--- src/rtl/uart_tx_fifo.sv ---
// uart_tx_fifo: buffered UART transmitter with a small input FIFO,
// run-time bit period, parity and stop-bit count, LSB-first framing.
// Ports:
//   clk, reset          - system clock, synchronous active-high reset
//   cfg_div             - bit period = cfg_div+1 clk cycles
//   cfg_parity          - 00/11 none, 01 even, 10 odd
//   cfg_stop2           - 0 one stop bit, 1 two stop bits
//   s_valid/s_ready     - input stream handshake (s_ready = !full)
//   s_data              - payload word
//   uart_txd            - registered serial output, idle high
//   uart_tx_busy        - frame in progress or FIFO non-empty
//   fifo_level          - FIFO occupancy
module uart_tx_fifo #(
   parameter int PAYLOAD_BITS = 8,
   parameter int FIFO_DEPTH   = 4,
   parameter int DIV_WIDTH    = 16
) (
   input  logic                             clk,
   input  logic                             reset,
   input  logic [DIV_WIDTH-1:0]             cfg_div,
   input  logic [1:0]                       cfg_parity,
   input  logic                             cfg_stop2,
   input  logic                             s_valid,
   output logic                             s_ready,
   input  logic [PAYLOAD_BITS-1:0]          s_data,
   output logic                             uart_txd,
   output logic                             uart_tx_busy,
   output logic [$clog2(FIFO_DEPTH+1)-1:0]  fifo_level
);

   localparam int AW = $clog2(FIFO_DEPTH);
   localparam int LW = $clog2(FIFO_DEPTH+1);
   localparam int BW = $clog2(PAYLOAD_BITS+1);
   localparam logic [BW-1:0] LAST_BIT = BW'(PAYLOAD_BITS-1);
   localparam logic [LW-1:0] FULL_LVL = LW'(FIFO_DEPTH);

   typedef enum logic [2:0] {IDLE, START, DATA, PARITY, STOP} state_t;

   logic [PAYLOAD_BITS-1:0] mem [FIFO_DEPTH];
   logic [AW-1:0]           wptr, rptr;
   logic [LW-1:0]           level;
   logic                    push, pop, empty;
   logic [PAYLOAD_BITS-1:0] head;

   state_t                  state, state_n;
   logic [DIV_WIDTH-1:0]    cyc, cyc_n, div_l;
   logic [BW-1:0]           bitc, bitc_n, stop_last;
   logic [PAYLOAD_BITS-1:0] shift, shift_n;
   logic [1:0]              par_l;
   logic                    stop2_l, par_x, par_en, par_bit;
   logic                    txd, txd_n, bit_end;

   // s_ready looks only at full: a same-cycle pop never frees a slot early
   assign s_ready      = (level != FULL_LVL);
   assign push         = s_valid && s_ready;
   assign empty        = (level == '0);
   assign head         = mem[rptr];
   assign fifo_level   = level;
   assign uart_txd     = txd;
   assign uart_tx_busy = (state != IDLE) || !empty;

   always_ff @(posedge clk) begin
      if (push)
         mem[wptr] <= s_data;
   end

   always_ff @(posedge clk) begin
      if (reset) begin
         wptr  <= '0;
         rptr  <= '0;
         level <= '0;
      end else begin
         if (push)
            wptr <= wptr + AW'(1);
         if (pop)
            rptr <= rptr + AW'(1);
         if (push && !pop)
            level <= level + LW'(1);
         else if (pop && !push)
            level <= level - LW'(1);
      end
   end

   // Frame settings are captured with the word so a config change
   // mid-frame only affects frames popped afterwards.
   assign par_en    = (par_l == 2'b01) || (par_l == 2'b10);
   assign par_bit   = par_x ^ (par_l == 2'b10);
   assign stop_last = BW'(stop2_l);
   assign bit_end   = (cyc == div_l);

   always_ff @(posedge clk) begin
      if (reset) begin
         state   <= IDLE;
         cyc     <= '0;
         bitc    <= '0;
         shift   <= '0;
         txd     <= 1'b1;
         div_l   <= '0;
         par_l   <= '0;
         stop2_l <= 1'b0;
         par_x   <= 1'b0;
      end else begin
         state <= state_n;
         cyc   <= cyc_n;
         bitc  <= bitc_n;
         shift <= shift_n;
         txd   <= txd_n;
         if (pop) begin
            div_l   <= cfg_div;
            par_l   <= cfg_parity;
            stop2_l <= cfg_stop2;
            par_x   <= ^head;
         end
      end
   end

   // txd_n is the level for the bit that starts at this edge, so the
   // output register changes only at bit boundaries.
   always_comb begin
      state_n = state;
      cyc_n   = cyc;
      bitc_n  = bitc;
      shift_n = shift;
      txd_n   = txd;
      pop     = 1'b0;
      unique case (state)
         IDLE: begin
            txd_n = 1'b1;
            if (!empty) begin
               pop     = 1'b1;
               shift_n = head;
               cyc_n   = '0;
               txd_n   = 1'b0;
               state_n = START;
            end
         end
         START: begin
            if (bit_end) begin
               cyc_n   = '0;
               bitc_n  = '0;
               txd_n   = shift[0];
               state_n = DATA;
            end else begin
               cyc_n = cyc + DIV_WIDTH'(1);
            end
         end
         DATA: begin
            if (bit_end) begin
               cyc_n = '0;
               if (bitc == LAST_BIT) begin
                  bitc_n = '0;
                  if (par_en) begin
                     txd_n   = par_bit;
                     state_n = PARITY;
                  end else begin
                     txd_n   = 1'b1;
                     state_n = STOP;
                  end
               end else begin
                  bitc_n  = bitc + BW'(1);
                  shift_n = shift >> 1;
                  txd_n   = shift[1];
               end
            end else begin
               cyc_n = cyc + DIV_WIDTH'(1);
            end
         end
         PARITY: begin
            if (bit_end) begin
               cyc_n   = '0;
               bitc_n  = '0;
               txd_n   = 1'b1;
               state_n = STOP;
            end else begin
               cyc_n = cyc + DIV_WIDTH'(1);
            end
         end
         STOP: begin
            if (bit_end) begin
               cyc_n = '0;
               if (bitc == stop_last) begin
                  bitc_n = '0;
                  // chain straight into the next start bit, no idle gap
                  if (!empty) begin
                     pop     = 1'b1;
                     shift_n = head;
                     txd_n   = 1'b0;
                     state_n = START;
                  end else begin
                     txd_n   = 1'b1;
                     state_n = IDLE;
                  end
               end else begin
                  bitc_n = bitc + BW'(1);
               end
            end else begin
               cyc_n = cyc + DIV_WIDTH'(1);
            end
         end
         default: begin
            txd_n   = 1'b1;
            state_n = IDLE;
         end
      endcase
   end

endmodule
--- config.mk ---
export PLATFORM = asap7
export DESIGN_NAME = uart_tx_fifo
export DESIGN_NICKNAME = d
export VERILOG_FILES = /design/src/rtl/uart_tx_fifo.sv
export SDC_FILE = /design/constraint.sdc
export NUM_CORES = 1
export LEC_CHECK = 0
export BUFFER_PORTS_ARGS = -buffer_cell BUFx2_ASAP7_75t_R
export CORE_MARGIN = 1
export CORE_UTILIZATION = 45
export CORNER = TC
export CTS_CLUSTER_DIAMETER = 30
export DETAILED_ROUTE_END_ITERATION = 10
export PLACE_DENSITY = 0.67
export SLEW_MARGIN = 30
export SYNTH_ARGS = -nofsm -noshare
export SYNTH_HDL_FRONTEND = slang
export SYNTH_SLANG_ARGS = --single-unit
--- constraint.sdc ---
# times in ps, capacitances in fF
create_clock -name clk -period 337 [get_ports clk]
set_input_delay 50.55 -clock clk [delete_from_list [all_inputs] [get_ports clk]]
set_output_delay 50.55 -clock clk [all_outputs]
set_load 2 [all_outputs]
==> results by stage, run 1 <==
Routing:
- The detail route stage leaves a number of antenna-violating nets equal to 0.
- The first detailed-routing pass ran for 4 iterations.
- The number of violations reported at the end of detailed-routing iteration 0 is a little under 80.
- The average vias per placed instance is between 6 and 7.
- The wire length per cell is 1.68 um.
- The detailed-route wire length is around 1.2 mm.
- The DRC violations left is 0.
- The detailed router placed 4500 vias in this run.

Yosys:
- The number of distinct standard cells referenced by the synthesized netlist is 33.
- The yosys synthesis warning count is 1.
- The fraction of synthesized cell area in xor and xnor cells is 0.0826.
- The compound-cell area share of the yosys netlist is 0.204.
- By count the netlist is led by 93 x DFFHQNx1_ASAP7_75t_R, 59 x NAND2x1_ASAP7_75t_R, 49 x OA211x2_ASAP7_75t_R.
- The average instance in the mapped netlist occupies between 0.1 and 0.15 sq um.
- The synthesized instance count is between 500 and 600.
- The largest total area in the synthesized netlist belongs to DFFHQNx1_ASAP7_75t_R.
- The mapped netlist covers roughly 68 sq um.
- The arithmetic-cell share of the synthesized area counting full adders, half adders and majority gates is 0.00299.
- Synthesis produced a netlist with a net count of 547.
- The fraction of post-synthesis cell area in the top cell type by area is 0.398.
- The combinational family with the most area after synthesis is simple AND/OR/NAND/NOR gates.
- The number of synthesized register bits is 93.
- The share of the yosys chip area belonging to registers is 0.398.
- In the post-synthesis netlist, the biggest area contributors are DFFHQNx1_ASAP7_75t_R 40%, OA211x2_ASAP7_75t_R 8.4%, NAND2x1_ASAP7_75t_R 7.6%.
- The cell with the most instances after synthesis is DFFHQNx1_ASAP7_75t_R.
- The most used flip-flop cell after synthesis is DFFHQNx1_ASAP7_75t_R.
- Of the total synthesized cell area, the portion taken by AND, OR, NAND and NOR gates is 0.250.
- In the synthesized netlist the async set-or-reset flop fraction comes to 0.

Flow run:
- Across the run, the number of max-cap violations was 0.

Timing:
- The worst pin sits at a relative slew slack of 0.766.
- The slew at the pin closest to its max-slew limit is between 70 and 80 ps.
- The max-slew violation total from the final report came to 0.
- The post-route minimum period is 341 ps.
- The count of endpoints failing hold in the final timing report is 0.
- The accumulated negative setup slack is -3.69 ps.
- Dividing the final minimum period by the clock period gives 1.01.
- The final setup violation count is 1.
- The final setup skew is ~4.8 ps.
- Setup repair after global routing could not meet its margin everywhere.
- The highest attainable clock frequency is 2940 MHz.
- The worst setup slack after layout is -3.69 ps.

Cells and area:
- The antenna diode count is 0.
- The area growth from synthesis to layout is 15.6%.
- The footprint of the multi-input gates is approximately 37 sq um.
- In the final layout, the share of cells above drive strength 1 is 0.402.
- The number of fill cells in the layout is 771.
- The net count of the finished layout is ~630.
- The total area of sequential cells is roughly 27 sq um.
- The cell area after layout is roughly 79 sq um.

Global routing:
- The total global routing track utilization is 0.0710.
- The first global-routing pass estimated approximately 1.9 mm of wire.
- Entering global routing, the biggest net connects 33 pins.
- The number of global-route vias before repair is roughly 4300.
- Summed over all layers, the global routing overflow is 0.

Die:
- The standard cell core area is 149 sq um.
- From left edge to right edge, the die measures around 14 um.
- The count of boundary I/O pins is 36.
- The die covers between 200 and 250 sq um.
- The initialized floorplan defines between 40 and 50 standard-cell rows.
- The initial utilization of the core area, before any placement, comes to 0.458.
- In this run the vertical extent of the chip is between 10 and 15 um.

Critical path:
- Among cell families on the critical path, the largest total delay comes from compound AO/OA/AOI/OAI gates.
- The start-to-end type of the worst setup path is reg -> reg.
- The required time of the critical path is a little under 400 ps.
- Together, buffers and inverters on the worst path number 0.
- The critical path endpoint category is a flip-flop.
- The arrival time at the worst endpoint is approximately 400 ps.
- On the worst path, the slowest cell contributes a delay of 64 ps.
- The highest net fanout along the worst path is 3.
- Traced cell by cell, the critical path runs through XOR2x2 -> OR4x1 -> OR2x2 -> OA31x2 -> OA21x2 -> FAx1 -> NAND2x1 -> AO21x1 -> NAND2x1 -> AO21x1.
- For this design, the slowest cell found on the critical path is DFFHQNx1_ASAP7_75t_R.
- The nature of the critical path startpoint is a flip-flop.

Power and ir drop:
- The worst-case IR drop observed on VDD is 5.79 mV.
- Of the total power, the share spent switching nets is 0.348.
- Of the total power, combinational logic draws 0.535.
- The analysis attributes to cell leakage a power of between 70 and 80 nW.
- Of the total power, the clock network draws 0.122.
- The internal power is approximately 1.2 mW.
- The total power divided by cell area is roughly 24000 mW/mm^2.
- The sequential share of power is 0.343.
- For this design the total switching power over the nets is 0.651 mW.

Clock network:
- The H-tree was split into 3 levels.
- The clock latency reported for the late side of the worst-skew pair is approximately 66 ps.
- The number of clock buffers inserted by TritonCTS is 9.
- The longest clock path from root to sink contains 2 buffers.
- The clock root buffer is BUFx4_ASAP7_75t_R.
- TritonCTS built the clock tree.
- The clock sink total is 93.
- For this design, the CTS-stage hold fixing added 0 buffers.
- The clock-pin transition on the worst setup and hold timing paths is about 29 ps.

Placement:
- In this run the tool buffered the top-level ports with 35 buffer cells.
- After detailed placement, the total cell area comes to around 76 sq um.
- At the end of routability-driven placement, the weighted congestion stood at about 0.52.
- The detailed-placement wirelength estimate is around 840 um.

Outcome:
- The run finished, with violations left.
- The checks that failed: setup timing.

Hold path:
- The worst hold path belongs to the class in -> reg.
-- cells by family (layout without fill, tap and decap cells) --
group,Yosys count,count (layout)
xor gates and xnor gates,35,35
and+or+nand+nor,190,190
buffers and inverters,71,154
DFF,93,93
adders and majority gates,1,1
AOI/OAI and AO/OA,126,126
-- worst paths after layout --
path,startpoint,endpoint,slack [ps],cells past startpoint
max,cyc[0],fifo_level[2],-4,10
min,s_data[5],mem[3][5],6,2
max reg2reg,cyc[0],fifo_level[2],-4,10
min reg2reg,rptr[0],flip-flop,69,2
-- power by group through the flow --
| stage | Sequential, mW | Clock, mW | Combinational (mW) |
|---|---|---|---|
| CTS | 0.642 | 0.232 | 1.01 |
| detailed placement | 0.658 | 0 | 0.983 |
| floorplan | 0.652 | 0 | 0.850 |
| global placement | 0.657 | 0 | 0.975 |
| global route | 0.650 | 0.242 | 1.05 |
| finish | 0.641 | 0.229 | 1.00 |
-- sequential cells by signal, summed over array words and instances, names as in the netlist, named ones only --
register,cells
mem,32
cyc,16
div_l,16
shift,8
bitc,4
fifo_level,3
state,3
par_l,2
rptr,2
wptr,2
par_x,1
stop2_l,1
uart_txd,1
-- final cells by class --
| cell class | instances | share of cell area |
|---|---|---|
| multi-input cells | 352 | 0.467 |
| flip-flops and latches | 93 | 0.344 |
| repair buffers | 97 | 0.105 |
| well taps | 90 | 0.0333 |
| clock buffers | 14 | 0.0248 |
| inverters | 41 | 0.0228 |
| clock inverters | 2 | 0.00278 |
-- stage by stage --
| step | hold slack [ps] | util | instances | setup slack, ps | power, mW |
|---|---|---|---|---|---|
| 3_5_place_dp | 70.3 | 0.509 | 664 | -8.03 | 1.64 |
| 4_1_cts | 4.04 | 0.527 | 686 | -3.44 | 1.88 |
| 6_report | 5.86 | 0.529 | 689 | -3.69 | 1.87 |
| 3_3_place_gp | 69.4 | 0.509 | 664 | -0.933 | 1.63 |
| 2_1_floorplan | 58.7 | - | 516 | -24.1 | 1.50 |
| 5_1_grt | 0.492 | 0.529 | 689 | -9.50 | 1.94 |
-- layout by cell type, fill, tap and decap left out, types with 12 or more instances in the layout --
cell type and instances:
AND2x2_ASAP7_75t_R 17, AND3x1_ASAP7_75t_R 20, AO21x1_ASAP7_75t_R 45, BUFx2_ASAP7_75t_R 36, BUFx3_ASAP7_75t_R 57, DFFHQNx1_ASAP7_75t_R 93
INVx1_ASAP7_75t_R 41, NAND2x1_ASAP7_75t_R 59, NOR2x1_ASAP7_75t_R 48, OA211x2_ASAP7_75t_R 49, OR2x2_ASAP7_75t_R 15, OR3x1_ASAP7_75t_R 12
XOR2x2_ASAP7_75t_R 24
-- worst register-to-register path, stage by stage, from the launching register on --
cell and delay, ps:
DFFHQNx1_ASAP7_75t_R 64, XOR2x2_ASAP7_75t_R 32, OR4x1_ASAP7_75t_R 40, OR2x2_ASAP7_75t_R 27
OA31x2_ASAP7_75t_R 29, OA21x2_ASAP7_75t_R 30, FAx1_ASAP7_75t_R 31, NAND2x1_ASAP7_75t_R 15
AO21x1_ASAP7_75t_R 28, NAND2x1_ASAP7_75t_R 13, AO21x1_ASAP7_75t_R 19
-- metal layers --
layer	routed length [um]	up-vias	track usage
M6	0	0	0
M7	0	-	0
M2	496	2410	0.163
M1	-	1884	-
M5	31	0	0.0219
M4	68	39	0.0199
M3	561	167	0.141
-- repair_timing --
action	in CTS	in global routing
setup buffers	6	3
gates resized for setup	0	0
endpoints found under the setup margin	2	3
pin swaps	12	6
No activity file was read; power rests on OpenSTA's default activity.
==> run 2: changes to the inputs <==
--- a/config.mk
+++ b/config.mk
@@ -11,6 +11,7 @@
 export CORNER = TC
 export CTS_CLUSTER_DIAMETER = 30
 export DETAILED_ROUTE_END_ITERATION = 10
+export MAX_ROUTING_LAYER = M5
 export PLACE_DENSITY = 0.67
 export SLEW_MARGIN = 30
 export SYNTH_ARGS = -nofsm -noshare
==> results by stage, run 2 (synthesized netlist as in run 1, its figures left out) <==
Routing:
- Using the TritonRoute via totals, the vias-per-cell ratio works out to between 6 and 7.
- For this block, wires on M2 add up to 513 um.
- In the routed design, unresolved DRC markers number 0.
- After detailed routing, the average wire length per cell comes to between 1.5 and 2 um.
- The final antenna-violating net count is 0.
- The routed wire length on M4 is 56 um.
- The number of violations reported at the end of detailed-routing iteration 0 is 88.
- In the detailed route, the total length drawn on M3 is about 570 um.
- The first detailed-routing pass ran for 3 iterations.
- The detailed-route wire length is ~1.2 mm.
- The via count is 4476.

Cells and area:
- The number of fill cells in the layout is 798.
- In the final layout, the share of cells above drive strength 1 is 0.405.
- The largest register by flop count is mem.
- The register with the most flip-flops in the layout has 32 of them.
- The largest registers in the layout are mem x32, cyc x16, div_l x16.
- The fraction of the core area covered by cells at the end of the flow is 0.533.
- The net count of the finished layout is roughly 630.
- Leaving out fill and tap cells, the most frequent cell in the layout is DFFHQNx1_ASAP7_75t_R.
- The cell area after layout is between 70 and 80 sq um.
- Leaving out fill and tap cells, the most frequent cells in the layout are 93 x DFFHQNx1_ASAP7_75t_R, 59 x NAND2x1_ASAP7_75t_R, 58 x BUFx3_ASAP7_75t_R, 49 x OA211x2_ASAP7_75t_R, 48 x NOR2x1_ASAP7_75t_R.
- The area growth from synthesis to layout is 16.5%.
- 0 antenna diodes ended up in the layout.
- The finished layout holds 692 standard cells, fillers aside.

Power and ir drop:
- The total leakage power is approximately 71 nW.
- The post-route total power is 1.89 mW.
- Power spread over the standard cell area amounts to around 24000 mW/mm^2.
- The worst-case IR drop observed on VDD is 5.56 mV.

Die:
- The effective utilization at floorplan is 0.458.
- The die covers approximately 200 sq um.
- Row generation in the floorplan step produced 45 rows.
- The floorplan step set the die width to approximately 14 um.
- The count of boundary I/O pins is 36.
- The standard cell core area is 149 sq um.
- The vertical extent of the die is around 14 um.

Timing:
- The worst-case headroom to the max-slew limit is 0.760.
- In the finished design, the share of the clock period the worst path needs comes to 0.997.
- The max-slew violation total from the final report is 0.
- The post-route minimum period is about 340 ps.
- The worst setup slack after layout is approximately 1.1 ps.
- The slew at the pin closest to its max-slew limit is roughly 77 ps.
- The final setup violation count is 0.
- The tightest hold margin is ~5.3 ps.
- The count of endpoints failing hold in the final timing report is 0.
- The highest attainable clock frequency is 2980 MHz.
- The final setup skew is 4.71 ps.
- The accumulated negative setup slack is 0 ps.
- Setup repair after global routing could not meet its margin everywhere.

Clock network:
- For the worst-skew pair, the clock arrives at the later sink with an insertion delay of between 60 and 70 ps.
- In this run, CTS created clock tree buffers numbering 9.
- After clock tree synthesis, the clock-pin slew on the worst setup and hold paths is a little under 30 ps.
- TritonCTS built the clock tree.
- The quantity of gates resized following cts is 0.
- No sink is reached through more buffers than the 2 on the longest clock path.
- The clock net in this run drives a total of 93 sinks.
- The clock root buffer is BUFx4_ASAP7_75t_R.
- CTS built an H-tree with a depth of 3.

Critical path:
- Across all register-to-register paths, the minimum setup slack is around 1.1 ps.
- The endpoint of the most critical setup path is fifo_level[2].
- The highest net fanout along the worst path is 2.
- The nature of the critical path startpoint is a flip-flop.
- The worst register-to-register path has a depth of 10.
- The worst flop-to-flop path startpoint is div_l[12].
- In this run the worst setup path begins at div_l[12].
- The required time of the critical path is 401 ps.
- The critical path is of the reg -> reg type.
- The arrival time at the worst endpoint is about 400 ps.
- In this run the critical register-to-register path is captured at fifo_level[2].
- The critical path endpoint category is a flip-flop.

Placement:
- The worst-case setup slack after placement is -5.80 ps.
- Buffers placed on the I/O ports in this run total 35.
- The global placer's final weighted congestion is 0.566.
- The placed cell area is roughly 76 sq um.
- Detailed placement ended at an HPWL of 838 um.
- In this run, placement finished with an instance count of between 600 and 700.

Global routing:
- In the global route stage, overall resource usage came out at 0.0930.
- The pin count of the biggest net entering global routing is 33.
- The first global-routing pass estimated 1.93 mm of wire.
- The number of global-route vias before repair is 4268.
- The overall overflow remaining after global route is 0.

Outcome:
- The run finished with clean final reports.

Flow run:
- The number of violations of the max-capacitance limit is 0.

Hold path:
- The tightest min-delay check is of the in -> reg type.
- Along the worst hold path, the cell count comes to 2.
[run 2: worst min-delay path by stage]
stage / startpoint / end
6_report: s_data[3] / mem[2][3]
5_1_grt: s_data[3] / mem[1][3]
4_1_cts: s_data[2] / mem[3][2]
3_5_place_dp: shift[7] / shift[7]
3_3_place_gp: shift[7] / shift[7]
2_1_floorplan: s_data[6] / mem[0][6]
[run 2: layer usage]
layer  vias to the layer above  global-route usage  share of wire
M4                          37              0.0191          0.048
M6                           0                   -              0
M7                           -                   -              0
M3                         136               0.144           0.49
M1                        1890                   -              -
M5                           0              0.0211          0.024
M2                        2413               0.163           0.44
[run 2: worst max-delay path: stages, from the launching register on]
cell and delay (ps):
DFFHQNx1_ASAP7_75t_R 62, XOR2x2_ASAP7_75t_R 32, OR4x1_ASAP7_75t_R 43, OR2x2_ASAP7_75t_R 27
OA31x2_ASAP7_75t_R 26, OA21x2_ASAP7_75t_R 29, FAx1_ASAP7_75t_R 31, NAND2x1_ASAP7_75t_R 14
AO21x1_ASAP7_75t_R 28, AND4x1_ASAP7_75t_R 20, AO21x1_ASAP7_75t_R 21
[run 2: cell type report]
type                    count  area [sq um]  share of cell area
flip-flops and latches     93          27.1               0.341
inverters                  41          1.79              0.0226
clock buffers              13          1.97              0.0248
multi-input cells         352          36.8               0.463
clock inverters             3         0.539             0.00679
well taps                  90          2.62              0.0330
repair buffers            100          8.57               0.108
[run 2: where the power goes]
part / leakage [nW] / internal (mW) / switching, mW
clock: 3.13 / 0.121 / 0.118
combinational: 46.9 / 0.563 / 0.446
sequential: 21.0 / 0.548 / 0.0933
total: 71.1 / 1.23 / 0.658
[run 2: repair_timing]
| item | 4_1_cts | 5_1_grt |
|---|---|---|
| hold buffers | 0 | 1 |
| hold endpoints to repair | 0 | 1 |
| pin swaps | 12 | 12 |
| setup endpoints to repair | 2 | 3 |
| setup buffers | 8 | 3 |
==> run 3: changes to the inputs <==
--- a/config.mk
+++ b/config.mk
@@ -5,6 +5,7 @@
 export SDC_FILE = /design/constraint.sdc
 export NUM_CORES = 1
 export LEC_CHECK = 0
+export ABC_AREA = 1
 export BUFFER_PORTS_ARGS = -buffer_cell BUFx2_ASAP7_75t_R
 export CORE_MARGIN = 1
 export CORE_UTILIZATION = 45
@@ -12,7 +13,7 @@
 export CTS_CLUSTER_DIAMETER = 30
 export DETAILED_ROUTE_END_ITERATION = 10
 export MAX_ROUTING_LAYER = M5
-export PLACE_DENSITY = 0.67
+export PLACE_DENSITY = 0.66
 export SLEW_MARGIN = 30
 export SYNTH_ARGS = -nofsm -noshare
 export SYNTH_HDL_FRONTEND = slang
==> results by stage, run 3 <==
Die:
- The floorplan step set the die width to 15.0 um.
- The standard cell core area is roughly 160 sq um.
- The die covers ~220 sq um.
- The vertical extent of the die is ~15 um.
- The effective utilization at floorplan is 0.462.
- 36 I/O pins were placed.
- The site row count is 47.

Routing:
- The detailed-route wire length is 1.33 mm.
- The number of violations reported at the end of detailed-routing iteration 0 is 67.
- The average vias per placed instance is between 6 and 7.
- The DRC violations left is 0.
- Dividing the detail-routed wire length by the instance count gives about 1.8 um.
- Before antenna repair, the detailed router went through 2 iterations.
- The via count is 4860.
- The final antenna-violating net count is 0.

Yosys:
- Among all flip-flop cells after synthesis, the most frequent one is DFFHQNx1_ASAP7_75t_R.
- The library cell with the largest summed area after synthesis is DFFHQNx1_ASAP7_75t_R.
- The fraction of post-synthesis cell area in the top cell type by area is 0.357.
- The cell with the most instances after synthesis is DFFHQNx1_ASAP7_75t_R.
- After synthesis, the cell types taking the most area are DFFHQNx1_ASAP7_75t_R 36%, NAND2x1_ASAP7_75t_R 9.0%, AO21x1_ASAP7_75t_R 6.2%.
- For this run, the number of Yosys warnings is 1.
- In the synthesized netlist the async set-or-reset flop fraction comes to 0.
- The synthesized instance count is roughly 590.
- The mean cell area of the mapped netlist is 0.130 sq um.
- Sorting the synthesized cells by how often they occur yields 93 x DFFHQNx1_ASAP7_75t_R, 78 x NAND2x1_ASAP7_75t_R, 54 x AO21x1_ASAP7_75t_R.
- In this run the cell area of the synthesized design comes to 76.0 sq um.
- The number of nets in the synthesized netlist is just over 600.
- Counting flops and latches in the post-synthesis netlist gives 93.
- The number of distinct standard cells referenced by the synthesized netlist is 38.
- For this run, the register share of the synthesized area comes to 0.357.

Clock network:
- The cell sitting at the root of the clock tree is a BUFx4_ASAP7_75t_R.
- TritonCTS created 9 clock buffers.
- The largest buffer count on any clock path is 2.
- TritonCTS built the clock tree.
- The clock-pin transition on the worst setup and hold timing paths is ~30 ps.
- Clock latency on the worst-skew pair, taken at its later pin, is a little under 70 ps.
- Clock tree synthesis found a total of 93 sinks.
- In this run the number of H-tree levels came out at 3.

Critical path:
- Traced cell by cell, the critical path runs through INVx1 -> OR3x1 -> NOR2x2 -> AND2x2 -> AOI21x1 -> AND2x4 -> FAx1 -> AND3x1 -> INVx1 -> NAND2x1 -> AOI21x1 -> NOR3x1.
- The required time of the critical path is ~390 ps.
- The critical path endpoint category is a flip-flop.
- The nature of the critical path startpoint is a flip-flop.
- The start-to-end type of the worst setup path is reg -> reg.
- The arrival time at the worst endpoint is around 380 ps.
- The largest single stage delay on the critical path is approximately 64 ps.
- Of all nets on the critical path, the largest fanout is 3.
- The slowest stage of the critical path is the DFFHQNx1_ASAP7_75t_R cell.

Power and ir drop:
- The total leakage power is 73.3 nW.
- For this design the total switching power over the nets is between 0.7 and 0.8 mW.
- VDD sags by at most ~6.4 mV.
- Of the total power, combinational logic draws 0.589.
- The total power divided by cell area is 23000 mW/mm^2.
- The clock group share of total power is 0.099.
- Of the total power, the share spent switching nets is 0.405.
- The internal power is 1.17 mW.
- The sequential share of power is 0.312.

Cells and area:
- The net count of the finished layout is approximately 700.
- In the final layout, the share of cells above drive strength 1 is 0.375.
- The largest registers in the layout are mem x32, cyc x16, div_l x16.
- The repair_antennas step left the layout with diodes totalling 0.
- The most common library cell in the layout ignoring fill and taps is DFFHQNx1_ASAP7_75t_R.
- The number of flip-flops in the largest register is 32.
- The top cell types in the final layout, fill and taps aside, are 93 x DFFHQNx1_ASAP7_75t_R, 78 x NAND2x1_ASAP7_75t_R, 54 x AO21x1_ASAP7_75t_R, 50 x BUFx3_ASAP7_75t_R, 46 x INVx1_ASAP7_75t_R.
- Ranked by flip-flop count, first place goes to mem.
- From synthesis to final layout, the design area changed by 12.5%.

Timing:
- Setup violations remaining at the end of the flow were counted as 0.
- The worst setup slack after layout is 11.9 ps.
- Setup repair after global routing left no endpoint under its margin.
- The count of endpoints failing hold in the final timing report is 0.
- The highest attainable clock frequency is roughly 3100 MHz.
- The accumulated negative setup slack is 0 ps.
- The max-slew violation total from the final report is 0.
- The share of the clock period used by the worst path is 0.965.
- For the pin with the worst max-slew slack, the measured transition is around 110 ps.
- The post-route minimum period is between 300 and 400 ps.
- In this run the tightest slew margin relative to its limit is 0.663.
- Between clock sinks in the finished design, the worst skew comes to between 4 and 5 ps.

Placement:
- The HPWL after detailed placement is about 1000 um.
- The global placer's final weighted congestion is 0.570.
- The count of buffers from port buffering is 35.
- Timing analysis after detailed placement gives a worst setup slack of roughly 4.9 ps.

Global routing:
- The number of global-route vias before repair is around 4600.
- Summed over all layers, the global routing overflow is 0.
- The first global-routing pass estimated approximately 2.2 mm of wire.
- The total global routing track utilization is 0.0963.
- Entering global routing, the biggest net connects 47 pins.

Hold path:
- The type of the tightest min-delay check is in -> reg.

Flow run:
- Max-cap violations in this run came to 0.

Outcome:
- The run finished with clean final reports.
run 3: cell count changes after synthesis, moves of 8 or more:
| cell | before | now |
|---|---|---|
| AND2x2_ASAP7_75t_R | 17 | 32 |
| AO21x1_ASAP7_75t_R | 45 | 54 |
| AOI21x1_ASAP7_75t_R | 4 | 21 |
| NAND2x1_ASAP7_75t_R | 59 | 78 |
| NAND2x2_ASAP7_75t_R | 0 | 12 |
| NOR2x2_ASAP7_75t_R | 1 | 14 |
| OA211x2_ASAP7_75t_R | 49 | 19 |
| OA21x2_ASAP7_75t_R | 6 | 24 |
| OR2x2_ASAP7_75t_R | 15 | 3 |
| OR4x1_ASAP7_75t_R | 11 | 2 |
| XNOR2x1_ASAP7_75t_R | 1 | 9 |
| XOR2x2_ASAP7_75t_R | 24 | 16 |
run 3: area by class of cell:
cell class | count | area, sq um
Sequential cell | 93 | 27.1
Clock inverter | 5 | 0.714
Multi-Input combinational cell | 411 | 43.8
Timing Repair Buffer | 87 | 7.28
Clock buffer | 11 | 1.20
Inverter | 54 | 2.54
Fill cell | 867 | 79.0
Tap cell | 94 | 2.74
run 3: repair_timing:
| action | in CTS | in global routing |
|---|---|---|
| setup endpoints to repair | 0 | 5 |
| gates resized for setup | 0 | 2 |
| hold buffers | 0 | 0 |
| setup buffers | 0 | 10 |
run 3: worst paths after layout:
path              from            end  slack (ps)  cells past startpoint
max            bitc[3]  fifo_level[2]          12                     12
min          s_data[7]      mem[2][7]           4                      2
max reg2reg    bitc[3]  fifo_level[2]          12                     12
min reg2reg    rptr[1]      flip-flop          60                      1
run 3: metrics by stage:
step | util | power [mW] | std cells | hold slack, ps | cell area, sq um
3_5_place_dp | 0.502 | 1.77 | 729 | 60.2 | 82.6
2_1_floorplan | - | 1.65 | 585 | 57.1 | 76.3
4_1_cts | 0.514 | 1.95 | 745 | 2.66 | 84.5
6_report | 0.519 | 1.96 | 755 | 4.35 | 85.4
5_1_grt | 0.519 | 2.04 | 755 | 0.383 | 85.4
3_3_place_gp | 0.502 | 1.75 | 729 | 58.5 | 82.6
run 3: worst max-delay path, delay by kind of cell (launching register included):
kind / cells / cell delay, ps
compound gates: 2 / 30
fa+ha+maj: 1 / 28
buf+inv: 2 / 27
flops: 1 / 64
simple gates: 7 / 161
run 3: cells by family after synthesis:
kind of cell / count (synthesis) / synth area share
buffers and inverters: 81 / 0.0666
xor gates and xnor gates: 35 / 0.0758
adders and majority gates: 1 / 0.00269
DFF: 93 / 0.357
AOI/OAI and AO/OA: 145 / 0.202
and+or+nand+nor: 230 / 0.296
run 3: power by group through the flow:
stage | clock network (mW) | registers [mW] | logic, mW
4_1_cts | 0.197 | 0.615 | 1.14
5_1_grt | 0.207 | 0.620 | 1.21
3_5_place_dp | 0 | 0.631 | 1.14
3_3_place_gp | 0 | 0.630 | 1.12
2_1_floorplan | 0 | 0.633 | 1.02
6_report | 0.194 | 0.612 | 1.16
run 3: routing by layer:
layer / global-route usage / wire length (um) / vias to the layer above
M3: 0.146 / 650 / 151
M2: 0.176 / 576 / 2650
M1: - / - / 2025
M4: 0.0140 / 62 / 34
M7: - / 0 / -
M6: - / 0 / 0
M5: 0.0244 / 35 / 0
